--- src/rtl/cnn_layer_feeder.sv ---
// Producer side of a single-layer CNN datapath: buffers image and filter samples, streams
// products into the layer, then strobes ReadEn and captures the layer's results in order.
module cnn_layer_feeder #(
    parameter int DW     = 10,
    parameter int RW     = 22,
    parameter int TAPS   = 3,
    parameter int N_OUT  = 5,
    parameter int RD_LAT = 2
) (
    input  logic          clk,
    input  logic          rst_n,
    input  logic          img_we,
    input  logic [3:0]    img_addr,
    input  logic [DW-1:0] img_data,
    input  logic          flt_we,
    input  logic [1:0]    flt_addr,
    input  logic [DW-1:0] flt_data,
    input  logic          go,
    input  logic          abort,
    output logic          Start,
    output logic [DW-1:0] Image,
    output logic [DW-1:0] Filter,
    output logic          ReadEn,
    input  logic [RW-1:0] ConvResult,
    output logic          res_valid,
    output logic [RW-1:0] res_data,
    output logic [2:0]    res_idx,
    output logic          busy,
    output logic          done
);
    localparam int N_PROD = N_OUT * TAPS;

    localparam logic [2:0] S_IDLE  = 3'd0;
    localparam logic [2:0] S_PUSH  = 3'd1;
    localparam logic [2:0] S_GAP   = 3'd2;
    localparam logic [2:0] S_READ  = 3'd3;
    localparam logic [2:0] S_DRAIN = 3'd4;

    logic [2:0]        state;
    logic [2:0]        state_nx;
    logic [3:0]        prod_idx;
    logic [1:0]        tap_idx;
    logic [1:0]        tap_nx;
    logic [2:0]        rd_idx;
    logic [DW-1:0]     img_buf [16];
    logic [DW-1:0]     flt_buf [TAPS];
    logic [DW-1:0]     img_first;
    logic [DW-1:0]     flt_first;
    logic [RD_LAT-1:0] cap_vld;
    logic [2:0]        cap_idx [RD_LAT];
    logic              kill;

    assign kill   = abort && (state != S_IDLE);
    assign tap_nx = (tap_idx == 2'(TAPS - 1)) ? 2'd0 : tap_idx + 2'd1;

    // A buffer write landing in the go cycle must already show up in the first product.
    assign img_first = (img_we && img_addr == 4'd0) ? img_data : img_buf[0];
    assign flt_first = (flt_we && flt_addr == 2'd0) ? flt_data : flt_buf[0];

    always_comb begin
        state_nx = state;
        case (state)
            S_IDLE:  if (go) state_nx = S_PUSH;
            S_PUSH:  if (prod_idx == 4'(N_PROD - 1)) state_nx = S_GAP;
            S_GAP:   state_nx = S_READ;
            S_READ:  if (rd_idx == 3'(N_OUT - 1)) state_nx = S_DRAIN;
            S_DRAIN: if (done) state_nx = S_IDLE;
            default: state_nx = S_IDLE;
        endcase
        if (kill) state_nx = S_IDLE;
    end

    always_ff @(posedge clk or negedge rst_n) begin
        if (!rst_n) begin
            state <= S_IDLE;
            busy  <= 1'b0;
        end else begin
            state <= state_nx;
            busy  <= (state_nx != S_IDLE);
        end
    end

    always_ff @(posedge clk or negedge rst_n) begin
        if (!rst_n) begin
            for (int i = 0; i < 16; i++) img_buf[i] <= '0;
            for (int i = 0; i < TAPS; i++) flt_buf[i] <= '0;
        end else if (state == S_IDLE) begin
            if (img_we) img_buf[img_addr] <= img_data;
            if (flt_we && int'(flt_addr) < TAPS) flt_buf[flt_addr] <= flt_data;
        end
    end

    always_ff @(posedge clk or negedge rst_n) begin
        if (!rst_n) begin
            Start    <= 1'b0;
            Image    <= '0;
            Filter   <= '0;
            ReadEn   <= 1'b0;
            prod_idx <= '0;
            tap_idx  <= '0;
            rd_idx   <= '0;
        end else if (kill) begin
            Start  <= 1'b0;
            Image  <= '0;
            Filter <= '0;
            ReadEn <= 1'b0;
        end else begin
            case (state)
                S_IDLE: begin
                    if (go) begin
                        Start    <= 1'b1;
                        Image    <= img_first;
                        Filter   <= flt_first;
                        prod_idx <= '0;
                        tap_idx  <= '0;
                    end
                end
                S_PUSH: begin
                    if (prod_idx == 4'(N_PROD - 1)) begin
                        Start  <= 1'b0;
                        Image  <= '0;
                        Filter <= '0;
                    end else begin
                        prod_idx <= prod_idx + 4'd1;
                        tap_idx  <= tap_nx;
                        Image    <= img_buf[prod_idx + 4'd1];
                        Filter   <= flt_buf[tap_nx];
                    end
                end
                S_GAP: begin
                    ReadEn <= 1'b1;
                    rd_idx <= '0;
                end
                S_READ: begin
                    if (rd_idx == 3'(N_OUT - 1)) ReadEn <= 1'b0;
                    else rd_idx <= rd_idx + 3'd1;
                end
                default: ;
            endcase
        end
    end

    // Each ReadEn cycle travels down this pipe so its result is sampled RD_LAT cycles later.
    always_ff @(posedge clk or negedge rst_n) begin
        if (!rst_n) begin
            cap_vld   <= '0;
            for (int i = 0; i < RD_LAT; i++) cap_idx[i] <= '0;
            res_valid <= 1'b0;
            res_data  <= '0;
            res_idx   <= '0;
            done      <= 1'b0;
        end else if (kill) begin
            cap_vld   <= '0;
            res_valid <= 1'b0;
            done      <= 1'b0;
        end else begin
            cap_vld[0] <= ReadEn;
            cap_idx[0] <= rd_idx;
            for (int i = 1; i < RD_LAT; i++) begin
                cap_vld[i] <= cap_vld[i-1];
                cap_idx[i] <= cap_idx[i-1];
            end
            res_valid <= cap_vld[RD_LAT-1];
            done      <= cap_vld[RD_LAT-1] && (cap_idx[RD_LAT-1] == 3'(N_OUT - 1));
            if (cap_vld[RD_LAT-1]) begin
                res_data <= ConvResult;
                res_idx  <= cap_idx[RD_LAT-1];
            end
        end
    end
endmodule

--- config.mk ---
export PLATFORM = ihp-sg13g2
export DESIGN_NAME = cnn_layer_feeder
export DESIGN_NICKNAME = d
export VERILOG_FILES = /design/src/rtl/cnn_layer_feeder.sv
export SDC_FILE = /design/constraint.sdc
export NUM_CORES = 1
export LEC_CHECK = 0
export BUFFER_PORTS_ARGS = -buffer_cell sg13g2_buf_2
export CAP_MARGIN = 20
export CORE_ASPECT_RATIO = 0.5
export CORE_UTILIZATION = 50
export CTS_CLUSTER_SIZE = 7
export DETAILED_ROUTE_END_ITERATION = 10
export PLACE_DENSITY = 0.74
export SLEW_MARGIN = 20
export SYNTH_ARGS = -nofsm -noshare
export SYNTH_HDL_FRONTEND = slang
export SYNTH_SLANG_ARGS = --single-unit
--- constraint.sdc ---
create_clock -name clk -period 1.2 [get_ports clk]
set_input_delay 0.06 -clock clk [delete_from_list [all_inputs] [get_ports clk]]
set_output_delay 0.06 -clock clk [all_outputs]
set_load 0.1 [all_outputs]
======== Word level (Yosys, flattened, before mapping) ========
Index checks and enable logic that the tools add are counted.
word-level totals
  output and inout port bits .............. 50
  register bits after elaboration ......... 260
  bits of input ports ..................... 54
  word-level logic and storage cells ...... 135
cells by class
  multiplexer cells ....................... 47
  bitwise logic cells ..................... 5
  magnitude comparators ................... 7
  add/sub/neg operators ................... 3
  reduce and logical (&&, ||, !) cells .... 24
  equality and inequality tests ........... 14
operators by type and width
  operator              number
  $bwmux W160           1
  $mux W10              14
  $bmux W10 S4          1
  $demux W10 S4         1
  $pmux W10 S2          2
  $bwmux W30            1
  $bmux W10 S2          1
  $demux W10 S2         1
  $mux W3               6
  $pmux W3 S5           1
  $reduce_bool A3 Y1    4
  $ge A5 B5 Y1 const B  2
  $not A4 Y5            2
  $reduce_and A2 Y1     5
  $eq A3 B3 Y1 const B  3
  $ne A3 B3 Y1 const B  3
  $mux W2               4
  $mux W4               2
  $pmux W4 S2           1
  $logic_and A1 B1 Y1   7
  $mux W1               7
  $eq A3 B2 Y1 const B  2
  $ge A3 B3 Y1 const B  2
  $ne A2 B2 Y1 const B  3
  20 further kinds      24

======== Longest topological paths before layout ========
Gate-level depths: netlist (run 1).
  depth in word-level cells ............... 9
  gate-level depth with buffers ........... 9
  depth with buffers taken out ............ 5

======== Worst setup path before layout (run 1) ========
No wires, ideal clock.
  kind .................................... register to register
  start ................................... register state[0]
  end ..................................... register img_buf[30] (netlist bit)
  data arrival time ....................... 1.047 ns
  required time ........................... 1.077 ns
  library setup time ...................... 0.123 ns
  clock period less this slack ............ 1.170 ns
  cell stages (with the launch flop) ...... 7
  path slack .............................. 0.030 ns
  path buffers ............................ 2
  path through ............................ dfrbpq_1 buf_8 nor4_2 nand3_1 nor2b_1 buf_8 mux2_2
between the ends
  longest elaborated chain between the ends .. 2
RTL lines
  what                                RTL line  RTL
  start: declaration                  39        logic [2:0] state;
  start signal: assignment            78        state <= state_nx;
  $logic_not A3 Y1                    87        end else if (state == S_IDLE) begin
  $reduce_and A2 Y1 (no source line)  -
  end signal: indexed assignment      88        if (img_we) img_buf[img_addr] <= img_data;
  end: declaration                    45        logic [DW-1:0] img_buf [16];
No other way between the ends.
A chain may end at the register's enable or synchronous reset.

======== Final worst setup path (run 1) ========
  start ................................... register state[2]
  end ..................................... register img_buf[98] (netlist bit)
Same word-level chain as after synthesis.

==> results of run 1 <==
-- synth_stat cells, types with 2 or more instances --
cell type,n
a221oi_1,5
and2_1,17
nor3_1,3
a21o_1,11
inv_1,11
o21ai_1,75
or2_1,2
dfrbpq_1,260
nand3_1,8
nand2_1,58
nor2b_1,30
and3_1,2
a22oi_1,33
nand4_1,3
mux2_1,263
or3_1,3
mux2_2,8
mux4_1,18
a21oi_1,41
nor2_2,2
nand2b_1,9
buf_2,26
nor4_2,2
buf_1,49
nor2_1,17
buf_8,9
xnor2_1,2
buf_4,11
-- routing by layer --
layer | global-route usage (%) | up-vias | share of wire [%]
Metal5 | 0 | - | 0.041
Metal3 | 14.6 | 193 | 43
Metal1 | - | 4328 | -
Metal2 | 23.1 | 4145 | 54
Metal4 | 0.176 | 4 | 3.0
-- cell usage in the layout (no fill, tap or decap), types with 5 or more instances in the layout --
master         instances
a21o_1                11
buf_4                 19
buf_1                110
nor2b_1               27
mux2_2                 8
a221oi_1               5
inv_1                 12
dlygate4sd3_1         30
mux2_1               263
buf_16                54
buf_2                140
nand2_2                7
a21oi_1               34
nand2_1               51
a21oi_2                7
nand3_1                8
dfrbpq_1             256
and2_1                13
mux4_1                18
nand2b_1               6
nor2_1                10
nor2_2                 9
a22oi_1               33
o21ai_1               75
buf_8                 43
-- path summary, 6_finish.rpt --
| kind | start | to | slack (ns) | cells after the start |
|---|---|---|---|---|
| worst max-delay path | state[2]$_DFF_PN0_ | img_buf[98]$_DFFE_PN0P_ | 0.001 | 7 |
| worst min-delay path | flt_data[7] | flt_buf[7]$_DFFE_PN0P_ | 0.04 | 2 |
| worst max register to register | state[2]$_DFF_PN0_ | img_buf[98]$_DFFE_PN0P_ | 0.001 | 7 |
| worst min register to register | cap_vld[0]$_DFF_PN0_ | cap_vld[1]$_DFF_PN0_ | 0.25 | 1 |
| max in group asynchronous | rst_n | img_buf[58]$_DFFE_PN0P_ | 0.62 | 3 |
| min in group asynchronous | rst_n | img_buf[108]$_DFFE_PN0P_ | 0.08 | 1 |
-- sequential cells by signal, summed over array words and instances (netlist names) --
signal     count
cap_vld        2
tap_idx        2
cap_idx        6
Filter        10
img_buf      160
res_valid      1
res_idx        3
prod_idx       4
ReadEn         1
rd_idx         3
busy           1
Image         10
flt_buf       30
done           1
res_data      22
state          3
Start          1
-- area by class of cell --
type                    count  area, sq um  share of cell area (%)
multi-input cells         616         8780                    31.5
repair buffers            346         4030                    14.4
flip-flops and latches    260        12700                    45.7
inverters                  12         67.1                   0.241
clock buffers              50         2270                    8.13
clock inverters             1         5.44                  0.0195
-- timing repair --
item,CTS,global route
setup buffers,5,7
hold buffers,30,0
endpoints found under the hold margin,37,0
gates resized for setup,29,64
setup endpoints to repair,138,210
pin swaps,7,13
-- metrics by stage --
step	area [sq um]	hold WS, ns
after global routing	27900	0.00399
final	27900	0.0357
after global placement	24500	0.246
after detailed placement	24500	0.246
after CTS	27500	0.000204
after floorplan	22400	0.157
-- where the power goes --
part	internal (mW)	switching (mW)	total, mW
combinational	3.49	4.63	8.12
clock	6.05	2.75	8.80
sequential	15.1	0.970	16.0
-- cells by family after synthesis --
logic type,count (synthesis),share of synthesized area [%]
AOI/OAI and AO/OA,165,7.24
xor gates and xnor gates,2,0.129
buffers and inverters,107,4.60
DFF,260,56.8
muxes,289,25.1
and+or+nand+nor,160,6.18
==> results.py, run 1 <==
metrics = {
    "final_layout": {
        "fill_cells": 1944,
        "drive_above_1_share_pct": 23.8,
        "fin_util_pct": 63.3,
        "areaGrowthSynthToFinish_pct": 24.4,
        "finalNonFillerCells": 1285,
        "num_antenna_cells": 0,
        "layout.nets": 1337,
    },
    "routing": {
        "via_per_inst": 6.75,
        "wl_metal2_mm": 23.9,
        "drt_iter0_markers": 467,
        "wl_metal4_mm": 1.31,
        "dr_total_vias": 8670,
        "wire_per_inst_microns": 34.5,
        "post-route-drc-count": 0,
        "wl_mm": 44.3,
        "wl_metal3_mm": 19.1,
        "ant_nets": 0,
        "drt_pass1_iterations": 4,
    },
    "yosys": {
        "synth_area_leaders": "dfrbpq_1, mux2_1, mux4_1",
        "yosysTopAreaCell": "dfrbpq_1",
        "synth_top_cell_area_share_pct": 56.8,
        "yosys_warnings": 1,
        "yosysSeqAreaShare_pct": 56.8,
        "ys_types": 33,
        "synth_fp_nets": 1037,
        "avgSynthCellArea_sq_um": 22.8,
        "syn_inst": 983,
        "synth_ff_type": "dfrbpq_1",
        "syn_area_sq_um": 22400,
        "ys_ff_latch": 260,
    },
    "sta": {
        "post-route-period-util_pct": 99.9,
        "tns_ns": 0,
        "tightest_slew_ns": 0.249,
        "timing.final.crit_period_ns": 1.20,
        "max_slew_margin_pct": 90.1,
        "rsz0062_at_grt": "true",
        "setup_ws_ns": 0.000999,
        "drv_fanout": 0,
        "finalSetupViolations": 0,
        "slew_viol_final": 0,
        "hold_violations": 0,
        "fin_worst_skew_ns": 0.00525,
        "max_freq_mhz": 834,
    },
    "setup_path": {
        "worstPathMaxFanout": 4,
        "critPathCaptureType": "flop",
        "crit_slowest_cell": "nor4_2",
        "worst_setup_path_start_kind": "flop",
        "worst_path_largest_cell_delay_ns": 0.19,
        "path_delay_family": "buffers and inverters",
        "critPathArrivalTime_ns": 1.34,
        "crit_chain": "nor4_2 > buf_2 > nand3_1 > buf_4 > nor2_2 > buf_2 > mux2_1",
        "cp.required_ns": 1.34,
        "crit_type": "reg2reg",
        "cpMostUsedCell": "buf_2",
        "critical_path_buf_inv_count": 3,
    },
    "clock_tree": {
        "h-tree-depth": 3,
        "cts_max_path_buffers": 3,
        "cts_tree": "built",
        "insertion_delay_ns": 0.26,
        "clock-root-buffer": "buf_16",
        "clock-sinks": 260,
        "numCtsBuffers": 47,
        "clk_pin_slew_ns": 0.02,
    },
    "placed_design": {
        "dp_cells": 1193,
        "gp_congestion": 0.443,
        "dpl.hpwl_mm": 32.3,
        "place_ws_ns": -0.133,
        "port_buffers": 103,
    },
    "die": {
        "die_w_microns": 334,
        "core_sq_um": 44100,
        "die_height_microns": 185,
        "ios": 104,
        "floorplan.initialDensity_pct": 50.9,
        "rows": 39,
        "tap_cells": 0,
        "fp.dieArea_sq_um": 61800,
    },
    "pwr": {
        "total_power_mw": 33.0,
        "irDropWorstVdd_uv": 17300,
        "cellLeakagePower_nw": 1280,
        "power.density_nw_per_um2": 1180,
    },
    "grt": {
        "antenna_found_initial": 0,
        "overflow": 0,
        "grt_max_degree": 9,
        "track_usage_pct": 9.25,
        "grt_pass1_vias": 9349,
        "grt_pass1_wl_mm": 67.3,
    },
    "worst_hold_path": {
        "hold_path_class": "in2reg",
    },
    "run_status": {
        "status": "finished clean",
    },
    "flow_run": {
        "drv_cap": 0,
    },
}
Power figures use the tool's default switching activity.
==> inputs of run 2 (changes only) <==
--- a/config.mk
+++ b/config.mk
@@ -9,8 +9,8 @@
 export CAP_MARGIN = 20
 export CORE_ASPECT_RATIO = 0.5
-export CORE_UTILIZATION = 50
+export CORE_UTILIZATION = 54
 export CTS_CLUSTER_SIZE = 7
 export DETAILED_ROUTE_END_ITERATION = 10
-export PLACE_DENSITY = 0.74
+export PLACE_DENSITY = 0.79
 export SLEW_MARGIN = 20
 export SYNTH_ARGS = -nofsm -noshare
==> constraint.sdc (replaced) <==
create_clock -name clk -period 1.2 [get_ports clk]
set_input_delay 0.24 -clock clk [delete_from_list [all_inputs] [get_ports clk]]
set_output_delay 0.24 -clock clk [all_outputs]
set_load 0.1 [all_outputs]
==> results.py, run 2 (synthesis results as in run 1) <==
metrics = {
    "run_status": {
        "status": "complete, but fails checks",
        "violations": "setup timing",
    },
    "clock_tree": {
        "cts_max_path_buffers": 3,
        "ctsHoldBuffers": 0,
        "clock-root-buffer": "buf_16",
        "h-tree-depth": 3,
        "insertion_delay_ns": 0.26,
        "clk_pin_slew_ns": 0.02,
        "numCtsBuffers": 47,
        "clock-sinks": 260,
        "cts_tree": "built",
    },
    "die": {
        "die_height_microns": 179,
        "die_w_microns": 323,
        "core_sq_um": 40200,
        "fp.dieArea_sq_um": 57900,
        "ios": 104,
        "tap_cells": 0,
        "rows": 37,
        "floorplan.initialDensity_pct": 55.8,
    },
    "grt": {
        "grt_pass1_wl_mm": 67.6,
        "overflow": 0,
        "track_usage_pct": 9.81,
        "grt_pass1_vias": 9288,
        "grt_max_degree": 9,
        "antenna_found_initial": 0,
    },
    "final_layout": {
        "largestRegisters": "img_buf: 160 flops, flt_buf: 30 flops, res_data: 22 flops",
        "areaGrowthSynthToFinish_pct": 22.6,
        "layout_common_cells": "mux2_1, dfrbpq_1, buf_2",
        "regMostFlops": "img_buf",
        "drive_above_1_share_pct": 25.9,
        "final_common_cell": "mux2_1",
        "layout.nets": 1305,
        "largest_reg_flops": 160,
        "num_antenna_cells": 0,
    },
    "routing": {
        "drt_pass1_iterations": 5,
        "wl_metal4_microns": 951,
        "wl_metal2_mm": 23.5,
        "via_per_inst": 6.88,
        "wl_mm": 43.6,
        "ant_nets": 0,
        "dr_total_vias": 8621,
        "drt_iter0_markers": 477,
        "wire_per_inst_microns": 34.8,
        "wl_metal3_mm": 19.2,
        "post-route-drc-count": 0,
    },
    "setup_path": {
        "crit_chain": "buf_8 > nand3_1 > xnor2_1 > buf_2 > mux2_1 > a21oi_2 > o21ai_1",
        "worstPathMaxFanout": 8,
        "worst_path_largest_cell_delay_ns": 0.22,
        "cp.required_ns": 1.34,
        "critPathArrivalTime_ns": 1.35,
        "reg2reg_depth": 7,
        "r2r-start": "prod_idx[0]$_DFFE_PN0P_",
        "crit_type": "reg2reg",
        "r2r-end": "Image[3]$_DFFE_PN0P_",
        "worst_setup_path_start_kind": "flop",
        "crit_slowest_cell": "dfrbpq_2",
        "critPathCaptureType": "flop",
        "r2r_slack_ns": -0.02,
    },
    "worst_hold_path": {
        "hold_start": "ConvResult[4]",
        "min_delay_path_depth": 2,
        "whs_endpoint": "res_data[4]$_DFFE_PN0P_",
        "hold_path_class": "in2reg",
    },
    "sta": {
        "setup_ws_ns": -0.0173,
        "tightest_slew_ns": 0.249,
        "hold_violations": 0,
        "timing.final.crit_period_ns": 1.22,
        "fin_worst_skew_ns": 0.00290,
        "max_freq_mhz": 821,
        "slew_viol_final": 0,
        "drv_fanout": 0,
        "max_slew_margin_pct": 90.1,
        "post-route-period-util_pct": 101,
        "finalSetupViolations": 4,
        "rsz0062_at_grt": "true",
        "tns_ns": -0.0257,
    },
    "pwr": {
        "power_frac_seq_pct": 48.7,
        "power.density_nw_per_um2": 1200,
        "power.share.combinational_pct": 24.7,
        "clockPowerShare_pct": 26.7,
        "irDropWorstVdd_uv": 17300,
        "swShare_pct": 25.4,
        "p_int_mw": 24.6,
        "power.switching_mw": 8.39,
        "cellLeakagePower_nw": 1070,
    },
    "flow_run": {
        "drv_cap": 0,
    },
    "placed_design": {
        "gp_congestion": 0.449,
        "port_buffers": 103,
        "dpl.hpwl_mm": 32.4,
        "place_ws_ns": -0.157,
    },
}
==> run 2: changes by cell type in the layout (fill, tap and decap cells not counted), sizes merged <==
cell | previous run | this run
buf | 366 | 364
dlygate4sd3 | 30 | 0
==> run 2: worst max-delay path, delay by kind of cell, from the launching register on <==
family                 cells  cell delay (ns)
buffers and inverters      2             0.26
flip-flops                 1             0.22
multiplexers               1             0.19
XOR/XNOR                   1             0.17
AO/OA/AOI/OAI              2             0.14
AND/OR/NAND/NOR            1             0.13
==> run 2: metal layers <==
metal / track usage (%) / vias up / share of wire, %
Metal5: 0 / - / 0
Metal3: 15.7 / 197 / 44
Metal4: 0.0226 / 0 / 2.2
Metal2: 24.4 / 4155 / 54
Metal1: - / 4269 / -
==> run 2: worst max-delay path by stage <==
stage	startpoint	to	depth (start not counted)
finish	prod_idx[0]$_DFFE_PN0P_	Image[3]$_DFFE_PN0P_	7
global route	prod_idx[0]$_DFFE_PN0P_	Image[3]$_DFFE_PN0P_	7
CTS	prod_idx[0]$_DFFE_PN0P_	Image[4]$_DFFE_PN0P_	8
detailed placement	img_we	img_buf[141]$_DFFE_PN0P_	8
global placement	img_we	img_buf[145]$_DFFE_PN0P_	8
floorplan	state[0]$_DFF_PN0_	img_buf[30]$_DFFE_PN0P_	6
==> run 2: repair_timing <==
action / in CTS / in global routing
gates resized for setup: 31 / 57
setup buffers: 3 / 4
setup endpoints to repair: 221 / 226
endpoints found under the hold margin: 0 / 0
gates cloned: 0 / 0
pin swaps: 9 / 18
==> run 2: layout make-up <==
cell class              instances  area (sq um)
clock buffers                  50          2270
clock inverters                 1          5.44
fillers                      1618         12700
inverters                      12          68.9
multi-input cells             616          8770
flip-flops and latches        260         12700
repair buffers                314          3630
==> run 2: power by group through the flow <==
stage / Clock (mW) / Combinational (mW) / Sequential, mW
final: 8.80 / 8.14 / 16.1
after global routing: 9.12 / 8.59 / 16.3
after CTS: 8.81 / 8.04 / 16.1
after detailed placement: 0 / 7.88 / 16.1
after global placement: 0 / 7.74 / 16.0
after floorplan: 0 / 3.67 / 18.1
==> run 2: through the flow <==
stage	total power [mW]	util, %	cells	area [sq um]	hold WS, ns
2_1_floorplan	21.7	-	983	22400	0.244
3_3_place_gp	23.8	61.3	1195	24700	0.249
3_5_place_dp	24.0	61.3	1195	24700	0.256
4_1_cts	32.9	67.4	1249	27100	0.137
5_1_grt	34.0	68.4	1253	27500	0.138
6_report	33.0	68.4	1253	27500	0.177
==> inputs of run 3 (changes only) <==
==> constraint.sdc (replaced) <==
create_clock -name clk -period 1.2 [get_ports clk]
set_input_delay 0.12 -clock clk [delete_from_list [all_inputs] [get_ports clk]]
set_output_delay 0.12 -clock clk [all_outputs]
set_load 0.1 [all_outputs]
==> results.py, run 3 (synthesis results as in run 1) <==
metrics = {
    "routing": {
        "wl_mm": 45.9,
        "wl_metal3_mm": 19.6,
        "drt_pass1_iterations": 4,
        "post-route-drc-count": 0,
        "wire_per_inst_microns": 36.3,
        "wl_metal2_mm": 24.5,
        "via_per_inst": 6.99,
        "dr_total_vias": 8853,
        "drt_iter0_markers": 541,
        "wl_metal4_mm": 1.75,
        "ant_nets": 0,
    },
    "final_layout": {
        "areaGrowthSynthToFinish_pct": 22.6,
        "final_common_cell": "mux2_1",
        "multiInputGateArea_sq_um": 8780,
        "layout_common_cells": "mux2_1, dfrbpq_1, buf_2",
        "fill_cells": 1604,
        "layout.nets": 1318,
        "largestRegisters": "img_buf: 160 flops, flt_buf: 30 flops, res_data: 22 flops",
        "seq_area_sq_um": 12700,
        "largest_reg_flops": 160,
        "drive_above_1_share_pct": 25.2,
        "num_antenna_cells": 0,
        "regMostFlops": "img_buf",
        "fin_util_pct": 68.4,
    },
    "clock_tree": {
        "insertion_delay_ns": 0.26,
        "clock-sinks": 260,
        "cts_tree": "built",
        "cts_max_path_buffers": 3,
        "ctsHoldBuffers": 0,
        "clk_pin_slew_ns": 0.02,
        "clock-root-buffer": "buf_16",
        "h-tree-depth": 3,
        "numCtsBuffers": 47,
    },
    "grt": {
        "antenna_found_initial": 0,
        "grt_pass1_wl_mm": 69.3,
        "track_usage_pct": 10.3,
        "overflow": 0,
        "grt_pass1_vias": 9232,
        "grt_max_degree": 9,
    },
    "sta": {
        "rsz0062_at_grt": "true",
        "tns_ns": 0,
        "timing.final.crit_period_ns": 1.20,
        "setup_ws_ns": 0.00336,
        "tightest_slew_ns": 0.294,
        "max_slew_margin_pct": 88.3,
        "fin_worst_skew_ns": 0.00547,
        "max_freq_mhz": 836,
        "post-route-period-util_pct": 99.7,
        "drv_fanout": 0,
        "slew_viol_final": 0,
        "hold_violations": 0,
        "finalSetupViolations": 0,
    },
    "die": {
        "rows": 37,
        "die_height_microns": 179,
        "tap_cells": 0,
        "fp.dieArea_sq_um": 57900,
        "ios": 104,
        "floorplan.initialDensity_pct": 55.8,
        "core_sq_um": 40200,
        "die_w_microns": 323,
    },
    "placed_design": {
        "place_ws_ns": -0.111,
        "gp_congestion": 0.464,
        "dpl.hpwl_mm": 33.6,
        "port_buffers": 103,
    },
    "flow_run": {
        "drv_cap": 0,
    },
    "pwr": {
        "cellLeakagePower_nw": 1070,
        "power.density_nw_per_um2": 1200,
        "irDropWorstVdd_uv": 13500,
    },
    "worst_hold_path": {
        "hold_path_class": "in2reg",
    },
    "setup_path": {
        "cp.required_ns": 1.33,
        "worstPathMaxFanout": 8,
        "critPathArrivalTime_ns": 1.32,
        "worst_setup_path_start_kind": "flop",
        "crit_type": "reg2reg",
        "critPathCaptureType": "flop",
    },
    "run_status": {
        "status": "finished clean",
    },
}
==> run 3: final cells by class <==
class | instances | area share [%]
flip-flops and latches | 260 | 46.4
repair buffers | 327 | 13.2
inverters | 12 | 0.244
clock buffers | 50 | 8.25
clock inverters | 1 | 0.0198
multi-input cells | 616 | 31.9
==> run 3: power by group <==
part / total, mW / switching, mW / internal [mW]
clock network: 8.79 / 2.73 / 6.05
registers: 16.1 / 0.994 / 15.1
logic: 8.27 / 4.74 / 3.53
==> run 3: layer usage <==
layer / GRT usage [%] / part of all wire, %
Metal5: 0 / 0.13
Metal4: 0.340 / 3.8
Metal3: 15.9 / 43
Metal2: 26.0 / 53
==> run 3: per-stage QoR <==
step           power, mW  cells  hold slack, ns  instance area (sq um)
6_report            33.1   1266          0.0536                  27500
5_1_grt             34.1   1266          0.0117                  27500
4_1_cts             32.9   1258          0.0141                  27200
3_5_place_dp        24.1   1203           0.251                  24700
3_3_place_gp        23.9   1203           0.246                  24700
2_1_floorplan       21.7    983           0.217                  22400
==> run 3: timing repair <==
action | in CTS | in global routing
setup buffers | 5 | 9
pin swaps | 3 | 17
hold endpoints to repair | 0 | 0
setup endpoints to repair | 163 | 207
resized for setup | 33 | 46
==> run 3: final timing paths <==
check | cells past startpoint | slack, ns | end | from
min in group asynchronous | 1 | 0.14 | img_buf[41]$_DFFE_PN0P_ | rst_n
worst max-delay path | 8 | 0.003 | Image[3]$_DFFE_PN0P_ | prod_idx[0]$_DFFE_PN0P_
worst min register to register | 1 | 0.26 | cap_vld[1]$_DFF_PN0_ | cap_vld[0]$_DFF_PN0_
worst max register to register | 8 | 0.003 | Image[3]$_DFFE_PN0P_ | prod_idx[0]$_DFFE_PN0P_
max in group asynchronous | 4 | 0.58 | flt_buf[16]$_DFFE_PN0P_ | rst_n
worst min-delay path | 2 | 0.05 | res_data[16]$_DFFE_PN0P_ | ConvResult[16]
==> run 3: worst max-delay path: stages (launching register included) <==
cell	delay, ns
dfrbpq_2	0.20
buf_8	0.10
buf_16	0.09
buf_8	0.08
mux4_1	0.22
nand2_1	0.09
a21oi_1	0.13
a21oi_2	0.05
o21ai_1	0.10
